File: src/rtl/command_uart_tx.sv
// ---------------------------------------------------------------------------
// command_uart_tx
//
// Sends the 4-bit command code from the sample-bank comparison stage
// off-chip as a two-byte 8N1 UART frame, least significant bit first:
//   byte0 = HEADER
//   byte1 = {~cmd, cmd}   (the upper nibble is an inverted check nibble)
//
// A frame starts on the rising edge of transmit_ready, only while
// state == 3'b010 and no frame is in flight. result is captured on that
// same cycle. Edges that arrive while a frame is in flight are dropped.
//
// Parameters:
//   CLKS_PER_BIT  clock cycles per UART bit (>= 2)
//   HEADER        first byte of every frame
//
// Ports:
//   clk             system clock, rising edge
//   reset_n         asynchronous active-low reset
//   state           top-level phase; triggers accepted only in 3'b010
//   transmit_ready  level from the comparison stage; 0->1 edge triggers
//   result          command code, sampled on the trigger cycle
//   tx              UART serial line, idles high
//   busy            high while a frame is being sent
//   done            one-cycle pulse on the first idle cycle after a frame
// ---------------------------------------------------------------------------
module command_uart_tx #(
   parameter int          CLKS_PER_BIT = 4167,
   parameter logic [7:0]  HEADER       = 8'hA5
) (
   input  logic       clk,
   input  logic       reset_n,
   input  logic [2:0] state,
   input  logic       transmit_ready,
   input  logic [3:0] result,
   output logic       tx,
   output logic       busy,
   output logic       done
);

   localparam int             CW        = (CLKS_PER_BIT > 1) ? $clog2(CLKS_PER_BIT) : 1;
   localparam logic [CW-1:0]  BAUD_LAST = CW'(CLKS_PER_BIT - 1);
   localparam logic [2:0]     PHASE_TX  = 3'b010;

   typedef enum logic [1:0] {
      IDLE  = 2'd0,
      START = 2'd1,
      DATA  = 2'd2,
      STOP  = 2'd3
   } fsm_t;

   fsm_t          fsm_reg,      fsm_next;
   logic [CW-1:0] baud_reg,     baud_next;
   logic [2:0]    bit_idx_reg,  bit_idx_next;
   logic          byte_idx_reg, byte_idx_next;
   logic [3:0]    cmd_reg,      cmd_next;
   logic          rdy_q;
   logic          tx_reg,       tx_next;
   logic          busy_reg,     busy_next;
   logic          done_reg,     done_next;

   logic          trigger;
   logic          bit_end;
   logic [7:0]    cur_byte;
   logic [2:0]    bit_inc;

   // rdy_q resets high so a level already high at reset release is not
   // mistaken for a rising edge.
   assign trigger  = transmit_ready & ~rdy_q & (state == PHASE_TX) & ~busy_reg;
   assign bit_end  = (baud_reg == BAUD_LAST);
   assign cur_byte = byte_idx_reg ? {~cmd_reg, cmd_reg} : HEADER;
   assign bit_inc  = bit_idx_reg + 3'd1;

   always_ff @(posedge clk or negedge reset_n) begin
      if (!reset_n) begin
         fsm_reg      <= IDLE;
         baud_reg     <= '0;
         bit_idx_reg  <= 3'd0;
         byte_idx_reg <= 1'b0;
         cmd_reg      <= 4'd0;
         rdy_q        <= 1'b1;
         tx_reg       <= 1'b1;
         busy_reg     <= 1'b0;
         done_reg     <= 1'b0;
      end else begin
         fsm_reg      <= fsm_next;
         baud_reg     <= baud_next;
         bit_idx_reg  <= bit_idx_next;
         byte_idx_reg <= byte_idx_next;
         cmd_reg      <= cmd_next;
         rdy_q        <= transmit_ready;
         tx_reg       <= tx_next;
         busy_reg     <= busy_next;
         done_reg     <= done_next;
      end
   end

   // Outputs are registered: tx_next is the line value for the state being
   // entered, so the wire changes exactly on the cycle the new bit begins.
   always_comb begin
      fsm_next      = fsm_reg;
      baud_next     = baud_reg;
      bit_idx_next  = bit_idx_reg;
      byte_idx_next = byte_idx_reg;
      cmd_next      = cmd_reg;
      tx_next       = tx_reg;
      done_next     = 1'b0;

      case (fsm_reg)
         IDLE: begin
            baud_next = '0;
            tx_next   = 1'b1;
            if (trigger) begin
               cmd_next      = result;
               fsm_next      = START;
               byte_idx_next = 1'b0;
               bit_idx_next  = 3'd0;
               tx_next       = 1'b0;
            end
         end
         START: begin
            if (bit_end) begin
               baud_next    = '0;
               fsm_next     = DATA;
               bit_idx_next = 3'd0;
               tx_next      = cur_byte[0];
            end else begin
               baud_next = baud_reg + CW'(1);
            end
         end
         DATA: begin
            if (bit_end) begin
               baud_next = '0;
               if (bit_idx_reg == 3'd7) begin
                  fsm_next = STOP;
                  tx_next  = 1'b1;
               end else begin
                  bit_idx_next = bit_inc;
                  tx_next      = cur_byte[bit_inc];
               end
            end else begin
               baud_next = baud_reg + CW'(1);
            end
         end
         STOP: begin
            if (bit_end) begin
               baud_next = '0;
               if (!byte_idx_reg) begin
                  // Second byte follows the first stop bit with no gap.
                  byte_idx_next = 1'b1;
                  fsm_next      = START;
                  tx_next       = 1'b0;
               end else begin
                  fsm_next  = IDLE;
                  tx_next   = 1'b1;
                  done_next = 1'b1;
               end
            end else begin
               baud_next = baud_reg + CW'(1);
            end
         end
         default: begin
            fsm_next  = IDLE;
            baud_next = '0;
            tx_next   = 1'b1;
         end
      endcase

      busy_next = (fsm_next != IDLE);
   end

   assign tx   = tx_reg;
   assign busy = busy_reg;
   assign done = done_reg;

endmodule
File: config.mk
export PLATFORM = asap7
export DESIGN_NAME = command_uart_tx
export DESIGN_NICKNAME = d
export VERILOG_FILES = /design/src/rtl/command_uart_tx.sv
export SDC_FILE = /design/constraint.sdc
export NUM_CORES = 1
export LEC_CHECK = 0
export ABC_AREA = 0
export BUFFER_PORTS_ARGS = -buffer_cell BUFx2_ASAP7_75t_R
export CAP_MARGIN = 20
export CORE_AREA = 1 1 9.1 9.3
export CORNER = BC
export DETAILED_ROUTE_END_ITERATION = 7
export DIE_AREA = 0 0 10.1 10.3
export RECOVER_POWER = 100
export SYNTH_ARGS = -nofsm -noshare
export SYNTH_HDL_FRONTEND = slang
export SYNTH_SLANG_ARGS = --single-unit
File: constraint.sdc
# times in ps, capacitances in fF
create_clock -name clk -period 520 [get_ports clk]
set_clock_uncertainty 10 [all_clocks]
set_input_delay 78 -clock clk [delete_from_list [all_inputs] [get_ports clk]]
set_output_delay 78 -clock clk [all_outputs]
set_load 1 [all_outputs]
==> flow_summary_export.csv, run 1 <==
group,metric,value,unit
detailed_routing,wl_per_cell,1.54,um
floorplan,initial_utilization,0.332,
placement,port_buffers,12,
synthesis,ys_async_sr_fraction,1.00,
timing,finalSetupTns,0,ps
final_layout,drive_above_1_share,0.246,
critical_path,cp-end-kind,"flip-flop",
synthesis,synth_cells,146,
detailed_routing,drc,0,
synthesis,avgSynthCellArea,0.148,sq um
detailed_routing,dr.pass1.iters,2,
detailed_routing,via_per_inst,5.96,
grt,m4_usage,0.0104,
clock_network,clockBufferDepth,2,
final_layout,largest_reg_flops,13,
clock_network,cts_buffers,3,
final_layout,antenna_cells,0,
synthesis,ys_warn_count,1,
synthesis,seq_area_frac_synth,0.473,
final_layout,syn_to_final_growth,17.0,%
floorplan,ios,13,
synthesis,syn_area,21.6,sq um
detailed_routing,postRouteAntennaNets,0,
clock_network,clockRootBuffer,"BUFx2",
floorplan,die_w,10.1,um
floorplan,dieHeight,10.3,um
run_status,status,"finished clean",
floorplan,core-area,65.2,sq um
critical_path,critPathMaxFanout,6,
job,maxCapViolations,0,
timing,rsz0062_at_grt,"false",
timing,hold_viol,0,
placement,placedCellCount,239,
final_layout,fin_nets,194,
grt,use_m3,0.0872,
power,leakage,0.0109,uW
floorplan,rows,30,
power,vdd_drop_max,1570,uV
final_layout,mostFrequentLayoutCells,"DFFASRHQNx1 (27), TIEHIx1 (27), NAND2x1 (16)",
grt,grtUsageTotal,0.0459,
detailed_routing,routed_wl,375,um
timing,relSlewSlack,0.718,
synthesis,ys_ff_latch,27,
detailed_routing,drt_iter0_drc,32,
timing,fin_crit_sh,0.445,
timing,period_needed,231,ps
timing,max_freq,4320,MHz
grt,grt_max_degree,28,
critical_path,cp-start-kind,"flip-flop",
clock_network,cts.sinks,27,
grt,grt_use_m2,0.109,
grt,grt_pass1_wl,613,um
clock_network,cts_hold_buf,0,
power,power.density,8070,mW/mm^2
critical_path,worst-setup-path-type,"flip-flop to flip-flop",
timing,worst-slew-pin-transition,90.3,ps
power,power,204,uW
clock_network,clkLatencyLatePin,40,ps
min_path,holdCritPathClass,"input pin to flip-flop",
clock_network,htree_levels,1,
synthesis,synth_ff_type,"DFFASRHQNx1",
critical_path,required,540,ps
clock_network,cts_tree,"built",
grt,grt_overflow,0,
clock_network,cts_resized,0,
final_layout,n_fill_cell,336,
critical_path,crit_arrival,251,ps
floorplan,die-area,104,sq um
grt,grt_pass1_vias,1358,
grt,busiest_layer,"M2",
synthesis,synth_cell_types,33,
timing,setup_viol,0,
timing,maxSlewViolCount,0,
final_layout,stdcell_count,243,
detailed_routing,dr_total_vias,1449,
clock_network,cts_setup_buffers,0,
placement,detailed_place_hpwl,279,um
clock_network,clk_pin_slew_worst_paths,37,ps
placement,gp_congestion,0.512,
[area by class of cell]
cell class	count	area, sq um	share of cell area
multi-input combinational	99	10.4	0.409
tap	60	1.75	0.0691
sequential	27	10.2	0.404
clock inverter	1	0.0875	0.00345
clock buffer	3	0.219	0.00864
inverter	14	0.612	0.0242
tie	27	1.18	0.0466
timing repair buffer	12	0.875	0.0345
[stage by stage]
stage          setup slack, ps  area [sq um]   util  hold WS, ps
2_1_floorplan              301          22.8      -         27.2
3_3_place_gp               297          25.0  0.384         28.7
3_5_place_dp               293          25.0  0.384         29.2
4_1_cts                    289          25.3  0.389         24.2
5_1_grt                    281          25.3  0.389         22.5
6_report                   289          25.3  0.389         24.8
[where the power goes]
part | total (uW) | internal [uW] | leakage (uW) | switching, uW
logic | 72.4 | 37.2 | 0.00782 | 35.2
registers | 96.9 | 76.5 | 0.00290 | 20.4
clock network | 35.1 | 9.37 | 0.000196 | 25.8
total | 204 | 123 | 0.0109 | 81.4
[worst paths after layout]
kind	from	end	slack [ps]	cells past startpoint
worst max-delay path	baud_reg[1]	baud_reg[12]	289	5
worst min-delay path	transmit_ready	rdy_q	25	1
worst max register to register	baud_reg[1]	baud_reg[12]	289	5
worst min register to register	tx	tx	29	1
max in group asynchronous	reset_n	rdy_q	417	1
min in group asynchronous	reset_n	baud_reg[7]	35	1
[metal layers]
metal  wire [um]  part of all wire
M3           184              0.49
M7             0                 0
M4            20             0.053
M5            12             0.032
M2           158              0.42
M6             0                 0
[cell families (layout without fill, tap and decap cells)]
family                    Yosys count  after routing  share of synthesized area
DFF                                27             27                      0.473
other                               1             27                    0.00202
xor gates and xnor gates            4              4                     0.0296
buffers and inverters              19             30                     0.0451
AOI/OAI and AO/OA                  29             29                      0.163
and+or+nand+nor                    66             66                      0.287
[cell usage after synthesis (2+ instances only)]
| master | instances | area [sq um] |
|---|---|---|
| AO32x1 | 2 | 0.233 |
| AO221x1 | 4 | 0.583 |
| OR4x1 | 2 | 0.204 |
| OR3x4 | 2 | 0.262 |
| AO22x1 | 2 | 0.262 |
| NAND2x1 | 16 | 1.40 |
| OAI21x1 | 3 | 0.350 |
| OR5x1 | 3 | 0.350 |
| XOR2x2 | 2 | 0.321 |
| AOI22x1 | 2 | 0.292 |
| INVx1 | 14 | 0.612 |
| BUFx2 | 5 | 0.365 |
| AO21x1 | 5 | 0.437 |
| NOR2x1 | 7 | 0.612 |
| XNOR2x2 | 2 | 0.321 |
| OR3x1 | 8 | 0.700 |
| AND2x2 | 8 | 0.700 |
| DFFASRHQNx1 | 27 | 10.2 |
| OR2x2 | 5 | 0.437 |
| AND3x1 | 8 | 0.700 |
| OA21x2 | 6 | 0.612 |
| OAI22x1 | 2 | 0.292 |
[worst max-delay path, stage by stage (launching register included)]
cell,delay [ps]
DFFASRHQNx1,62
OR5x1,49
OR4x2,41
OR3x1,28
NAND2x1,10
AND3x2,21
Power figures use the tool's default switching activity.
==> run 2: changes to the inputs <==
--- a/config.mk
+++ b/config.mk
@@ -5,13 +5,13 @@
 export SDC_FILE = /design/constraint.sdc
 export NUM_CORES = 1
 export LEC_CHECK = 0
-export ABC_AREA = 0
+export ABC_AREA = 1
 export BUFFER_PORTS_ARGS = -buffer_cell BUFx2_ASAP7_75t_R
 export CAP_MARGIN = 20
-export CORE_AREA = 1 1 9.1 9.3
+export CORE_AREA = 1 1 9.6 9.8
 export CORNER = BC
 export DETAILED_ROUTE_END_ITERATION = 7
-export DIE_AREA = 0 0 10.1 10.3
+export DIE_AREA = 0 0 10.6 10.8
 export RECOVER_POWER = 100
 export SYNTH_ARGS = -nofsm -noshare
 export SYNTH_HDL_FRONTEND = slang
==> constraint.sdc (replaced) <==
# times in ps, capacitances in fF
create_clock -name clk -period 200 [get_ports clk]
set_clock_uncertainty 10 [all_clocks]
set_input_delay 30 -clock clk [delete_from_list [all_inputs] [get_ports clk]]
set_output_delay 30 -clock clk [all_outputs]
set_load 1 [all_outputs]
==> run 2 against run 1 <==
Against the previous run:
- largest power group unchanged
- die area increased by 10%
- first-iteration DRC count increased by 31%
- fmax increased by 21%
- non-clock buffer count increased by 17
- via count increased by 6.3%
- sequential share of layout area decreased by 6.0 points
- setup slack got worse by 280 ps
- utilization increased by 1.5 points
- critical endpoint is now baud_reg[10]
- area after synthesis increased by 13%
- critical path depth increased by 2
==> flow_summary_export.csv, run 2 <==
group,metric,value,unit
synthesis,synth_cells,169,
detailed_routing,via_per_inst,5.30,
synthesis,synth_ff_type,"DFFASRHQNx1",
final_layout,syn_to_final_growth,21.8,%
floorplan,dieHeight,10.8,um
timing,setup_viol,0,
min_path,holdCritPathClass,"input pin to asynchronous set/reset pin",
final_layout,fin_nets,238,
grt,grt_pass1_vias,1447,
timing,relSlewSlack,0.717,
grt,m4_usage,0.0128,
critical_path,cp-end-kind,"flip-flop",
grt,grt_overflow,0,
detailed_routing,postRouteAntennaNets,0,
clock_network,clkLatencyLatePin,38,ps
detailed_routing,wl_per_cell,1.32,um
clock_network,cts.sinks,27,
timing,max_freq,5210,MHz
critical_path,reg2reg_from,"baud_reg[1]",
placement,gp_congestion,0.528,
clock_network,clockBufferDepth,2,
floorplan,rows,32,
placement,detailed_place_hpwl,304,um
timing,rsz0062_at_grt,"false",
synthesis,yosys-top-cells-count,"DFFASRHQNx1 (27), NAND2x1 (25), INVx1 (22)",
clock_network,cts_tree,"built",
synthesis,synth_cell_types,29,
floorplan,core-area,73.7,sq um
clock_network,clk_pin_slew_worst_paths,34,ps
detailed_routing,drc,0,
placement,place_area,28.7,sq um
placement,port_buffers,12,
power,leakage,0.0143,uW
clock_network,htree_levels,1,
critical_path,critPathMaxFanout,5,
grt,grtUsageTotal,0.0457,
detailed_routing,routed_wl,384,um
timing,fin_crit_sh,0.960,
synthesis,ys_warn_count,1,
grt,busiest_layer,"M2",
critical_path,crit_arrival,207,ps
synthesis,ys_ff_latch,27,
synthesis,synth_top_cell_by_area,"DFFASRHQNx1",
grt,use_m3,0.0931,
grt,grt_use_m2,0.102,
synthesis,seq_area_frac_synth,0.419,
floorplan,die-area,114,sq um
synthesis,avgSynthCellArea,0.145,sq um
final_layout,largest_reg_flops,13,
critical_path,startpoint,"baud_reg[1]",
power,vdd_drop_max,4000,uV
critical_path,required,215,ps
synthesis,yosys-top-cells-area,"DFFASRHQNx1 (42%), NAND2x1 (9.0%), AOI21x1 (5.7%)",
timing,worst-slew-pin-transition,90.6,ps
synthesis,syn_area,24.4,sq um
grt,grt_max_degree,28,
floorplan,initial_utilization,0.331,
final_layout,mostFrequentLayoutCells,"DFFASRHQNx1 (27), TIEHIx1 (27), NAND2x1 (25)",
job,maxCapViolations,0,
run_status,status,"finished clean",
synthesis,yosysMostFrequentCell,"DFFASRHQNx1",
detailed_routing,dr.pass1.iters,3,
final_layout,final_area,29.8,sq um
floorplan,ios,13,
power,power.density,15000,mW/mm^2
timing,finalSetupTns,0,ps
detailed_routing,dr_total_vias,1541,
critical_path,cp-start-kind,"flip-flop",
timing,hold_viol,0,
synthesis,synth_top_area_frac,0.419,
timing,period_needed,192,ps
timing,maxSlewViolCount,0,
clock_network,clockRootBuffer,"BUFx2",
critical_path,worst-setup-path-type,"flip-flop to flip-flop",
final_layout,drive_above_1_share,0.295,
final_layout,antenna_cells,0,
grt,grt_pass1_wl,660,um
detailed_routing,drt_iter0_drc,42,
floorplan,die_w,10.6,um
synthesis,ys_async_sr_fraction,1.00,
clock_network,cts_buffers,3,
==> run 2: cell types whose count changed in the layout (fill, tap and decap cells not counted), moves of 5 or more <==
cell,before,now
AOI21x1,1,12
BUFx2,15,24
BUFx3,0,9
NAND2x1,16,25
NOR2x1,7,16
INVx1,14,22
NOR2x2,0,8
OR3x1,8,0
AO21x1,5,11
NAND3x1,0,6
AND2x2,8,3
==> run 2: what timing repair did <==
item / in CTS / in global routing
endpoints found under the hold margin: 30 / 1
resized for setup: 0 / 0
hold buffers: 7 / 1
endpoints found under the setup margin: 0 / 6
setup buffers: 0 / 3
==> run 2: final timing paths <==
path                       slack [ps]            to  depth (start not counted)
max reg2reg                         8  baud_reg[10]                          7
max                                 8  baud_reg[10]                          7
max in group asynchronous         134            tx                          2
min in group clk                    4    cmd_reg[0]                          3
min                                 1   baud_reg[5]                          2
min reg2reg                        35   baud_reg[9]                          1
==> run 2: area by class of cell <==
cell class,count,area (sq um)
clock buffer,4,0.292
fill,365,44.0
inverter,25,1.22
multi-input combinational,115,12.7
sequential,27,10.2
tap,64,1.87
tie,27,1.18
timing repair buffer,29,2.25
==> run 2: cells by family (layout without fill, tap and decap cells) <==
group | after synthesis | count (layout) | share of synthesized area
flops | 27 | 27 | 0.419
compound gates | 34 | 34 | 0.147
xor+xnor | 1 | 1 | 0.00657
simple gates | 80 | 80 | 0.370
buf+inv | 26 | 58 | 0.0561
other cells | 1 | 27 | 0.00179
==> run 2: where the power goes <==
| part | internal (uW) | leakage [uW] | switching, uW |
|---|---|---|---|
| clock | 27.0 | 0.000174 | 61.5 |
| sequential | 173 | 0.00285 | 20.2 |
| combinational | 67.6 | 0.0113 | 98.4 |
| total | 267 | 0.0143 | 180 |
==> run 2: worst max-delay path: stages (launching register included) <==
cell	delay [ps]
DFFASRHQNx1	60
NOR2x2	18
INVx3	14
NOR2x2	14
NAND3x2	16
NOR2x2	12
NAND2x1	12
AND3x2	21
==> run 2: layer usage <==
layer	up-vias	part of all wire	routed length (um)
M1	626	-	-
M2	852	0.40	155
M3	52	0.50	193
M4	11	0.063	24
M5	0	0.026	10
M6	0	0	0
M7	-	0	0
==> run 2: metrics by stage <==
| step | worst slack [ps] | utilization | instances | hold slack, ps | total power (uW) |
|---|---|---|---|---|---|
| after CTS | 4.23 | 0.400 | 287 | 0.685 | 450 |
| after floorplan | 17.4 | - | 195 | -5.79 | 336 |
| after global placement | 11.2 | 0.389 | 276 | 22.1 | 360 |
| after detailed placement | 7.75 | 0.389 | 276 | 22.2 | 361 |
| after global routing | 0.0798 | 0.404 | 291 | 1.04 | 467 |
| final | 8.05 | 0.404 | 291 | 1.18 | 448 |
==> run 3: changes to the inputs <==
--- a/config.mk
+++ b/config.mk
@@ -6,12 +6,12 @@
 export NUM_CORES = 1
 export LEC_CHECK = 0
 export ABC_AREA = 1
-export BUFFER_PORTS_ARGS = -buffer_cell BUFx2_ASAP7_75t_R
 export CAP_MARGIN = 20
 export CORE_AREA = 1 1 9.6 9.8
 export CORNER = BC
 export DETAILED_ROUTE_END_ITERATION = 7
 export DIE_AREA = 0 0 10.6 10.8
+export DONT_BUFFER_PORTS = 1
 export RECOVER_POWER = 100
 export SYNTH_ARGS = -nofsm -noshare
 export SYNTH_HDL_FRONTEND = slang
==> constraint.sdc (replaced) <==
# times in ps, capacitances in fF
create_clock -name clk -period 200 [get_ports clk]
set_clock_uncertainty 10 [all_clocks]
set_input_delay 30 -clock clk [delete_from_list [all_inputs] [get_ports clk]]
set_output_delay 30 -clock clk [all_outputs]
set_load 2 [all_outputs]
==> run 3 against run 2 <==
Against the previous run:
- cell area decreased by 1.2%
- clock power increased by 33%
- sequential cell count unchanged
- register-to-register slack got worse by 2 ps
- sequential power about the same
- critical path type unchanged
- first-iteration DRC count decreased by 19%
- hold slack improved by 1.3 ps
- utilization decreased by 0.47 points
- die area unchanged
==> flow_summary_export.csv, run 3 (synthesis gave the netlist of run 2 again) <==
group,metric,value,unit
detailed_routing,dr_total_vias,1467,
critical_path,crit_arrival,209,ps
grt,grt_overflow,0,
floorplan,die_w,10.6,um
timing,fin_crit_sh,0.970,
placement,post-place-ws,9.28,ps
run_status,status,"finished clean",
timing,setup_viol,0,
power,leakage,0.0141,uW
grt,grt_pass1_vias,1455,
power,combPwrFrac,0.357,
power,power,484,uW
clock_network,htree_levels,1,
final_layout,drive_above_1_share,0.277,
power,switching_share,0.382,
clock_network,cts.sinks,27,
final_layout,layout.area.seq,10.2,sq um
detailed_routing,postRouteAntennaNets,0,
timing,period_needed,194,ps
floorplan,initial_utilization,0.331,
final_layout,syn_to_final_growth,20.4,%
final_layout,mostFrequentLayoutCells,"DFFASRHQNx1 (27), TIEHIx1 (27), NAND2x1 (25)",
power,power.density,16500,mW/mm^2
floorplan,dieHeight,10.8,um
placement,gp_congestion,0.520,
critical_path,critPathMaxFanout,6,
grt,grt_max_degree,28,
placement,port_buffers,0,
clock_network,clockRootBuffer,"BUFx2",
critical_path,worst-setup-path-type,"flip-flop to flip-flop",
job,maxCapViolations,0,
timing,maxSlewViolCount,0,
clock_network,clkLatencyLatePin,39,ps
final_layout,fin_nets,231,
final_layout,largest_reg_flops,13,
timing,setup_slack,6.08,ps
clock_network,clk_pin_slew_worst_paths,35,ps
timing,max_freq,5160,MHz
detailed_routing,wl_per_cell,1.32,um
placement,placedCellCount,265,
final_layout,n_fill_cell,355,
floorplan,die-area,114,sq um
power,p_int,299,uW
critical_path,required,215,ps
final_layout,antenna_cells,0,
final_layout,stdcell_count,284,
power,pwr-share-clk,0.245,
detailed_routing,via_per_inst,5.17,
power,p_sw,185,uW
floorplan,rows,32,
floorplan,ios,13,
timing,worst-slew-pin-transition,90.4,ps
final_layout,multiInputGateArea,12.7,sq um
timing,hold_viol,0,
timing,final.hold.worst_slack,2.46,ps
clock_network,cts_tree,"built",
detailed_routing,routed_wl,375,um
power,seq_power_share,0.399,
power,vdd_drop_max,4090,uV
detailed_routing,drt_iter0_drc,34,
grt,grt_pass1_wl,645,um
clock_network,clockBufferDepth,2,
floorplan,core-area,73.7,sq um
placement,detailed_place_hpwl,289,um
detailed_routing,dr.pass1.iters,3,
critical_path,cp-start-kind,"flip-flop",
clock_network,cts_buffers,3,
min_path,holdCritPathClass,"input pin to asynchronous set/reset pin",
detailed_routing,drc,0,
timing,relSlewSlack,0.718,
grt,grtUsageTotal,0.0450,
critical_path,cp-end-kind,"flip-flop",
run 3: changes by cell type in the layout (fill, tap and decap cells not counted), sizes merged:
cell	previous run	this run
BUF	33	26
run 3: final timing paths:
| check | start | to | slack (ps) | cells after the start |
|---|---|---|---|---|
| setup / recovery | baud_reg[0] | bit_idx_reg[1] | 6 | 6 |
| hold / removal | reset_n | baud_reg[8] | 2 | 2 |
| setup reg to reg | baud_reg[0] | bit_idx_reg[1] | 6 | 6 |
| hold reg to reg | baud_reg[11] | baud_reg[11] | 38 | 1 |
| max in group asynchronous | reset_n | rdy_q | 134 | 2 |
| min in group clk | result[2] | cmd_reg[2] | 4 | 3 |
run 3: layout make-up:
class	count	share of cell area
multi-input cells	115	0.432
flip-flops and latches	27	0.348
well taps	64	0.0635
repair buffers	22	0.0585
inverters	25	0.0421
tie cells	27	0.0402
clock buffers	4	0.0154
run 3: per-layer routing:
layer	vias up	GRT usage	wire, um
M6	0	0	0
M4	10	0.0164	19
M3	33	0.0920	189
M2	812	0.0981	157
M7	-	0	0
M1	612	-	-
M5	0	0.0125	9
run 3: stage by stage:
| step | TNS, ps | util | instance area [sq um] |
|---|---|---|---|
| 2_1_floorplan | 0 | - | 25.6 |
| 3_3_place_gp | 0 | 0.378 | 27.9 |
| 3_5_place_dp | 0 | 0.378 | 27.9 |
| 4_1_cts | 0 | 0.398 | 29.4 |
| 5_1_grt | -0.472 | 0.399 | 29.4 |
| 6_report | 0 | 0.399 | 29.4 |
run 3: power by group through the flow:
stage | Sequential (uW) | Combinational, uW | Clock, uW
after floorplan | 197 | 141 | 0
after global placement | 199 | 150 | 0
after detailed placement | 199 | 150 | 0
after CTS | 194 | 174 | 122
after global routing | 195 | 182 | 127
final | 193 | 173 | 118
run 3: worst max-delay path: stages (launching register included):
cell         delay, ps
DFFASRHQNx1         61
NAND2x1             23
NOR3x2              18
NAND3x2             20
NAND2x2             17
AO21x1              21
NAND2x1              8
run 3: what timing repair did:
item	4_1_cts	5_1_grt
hold endpoints to repair	32	0
setup endpoints to repair	0	5
hold buffers	14	0
resized for setup	0	1
setup buffers	0	1
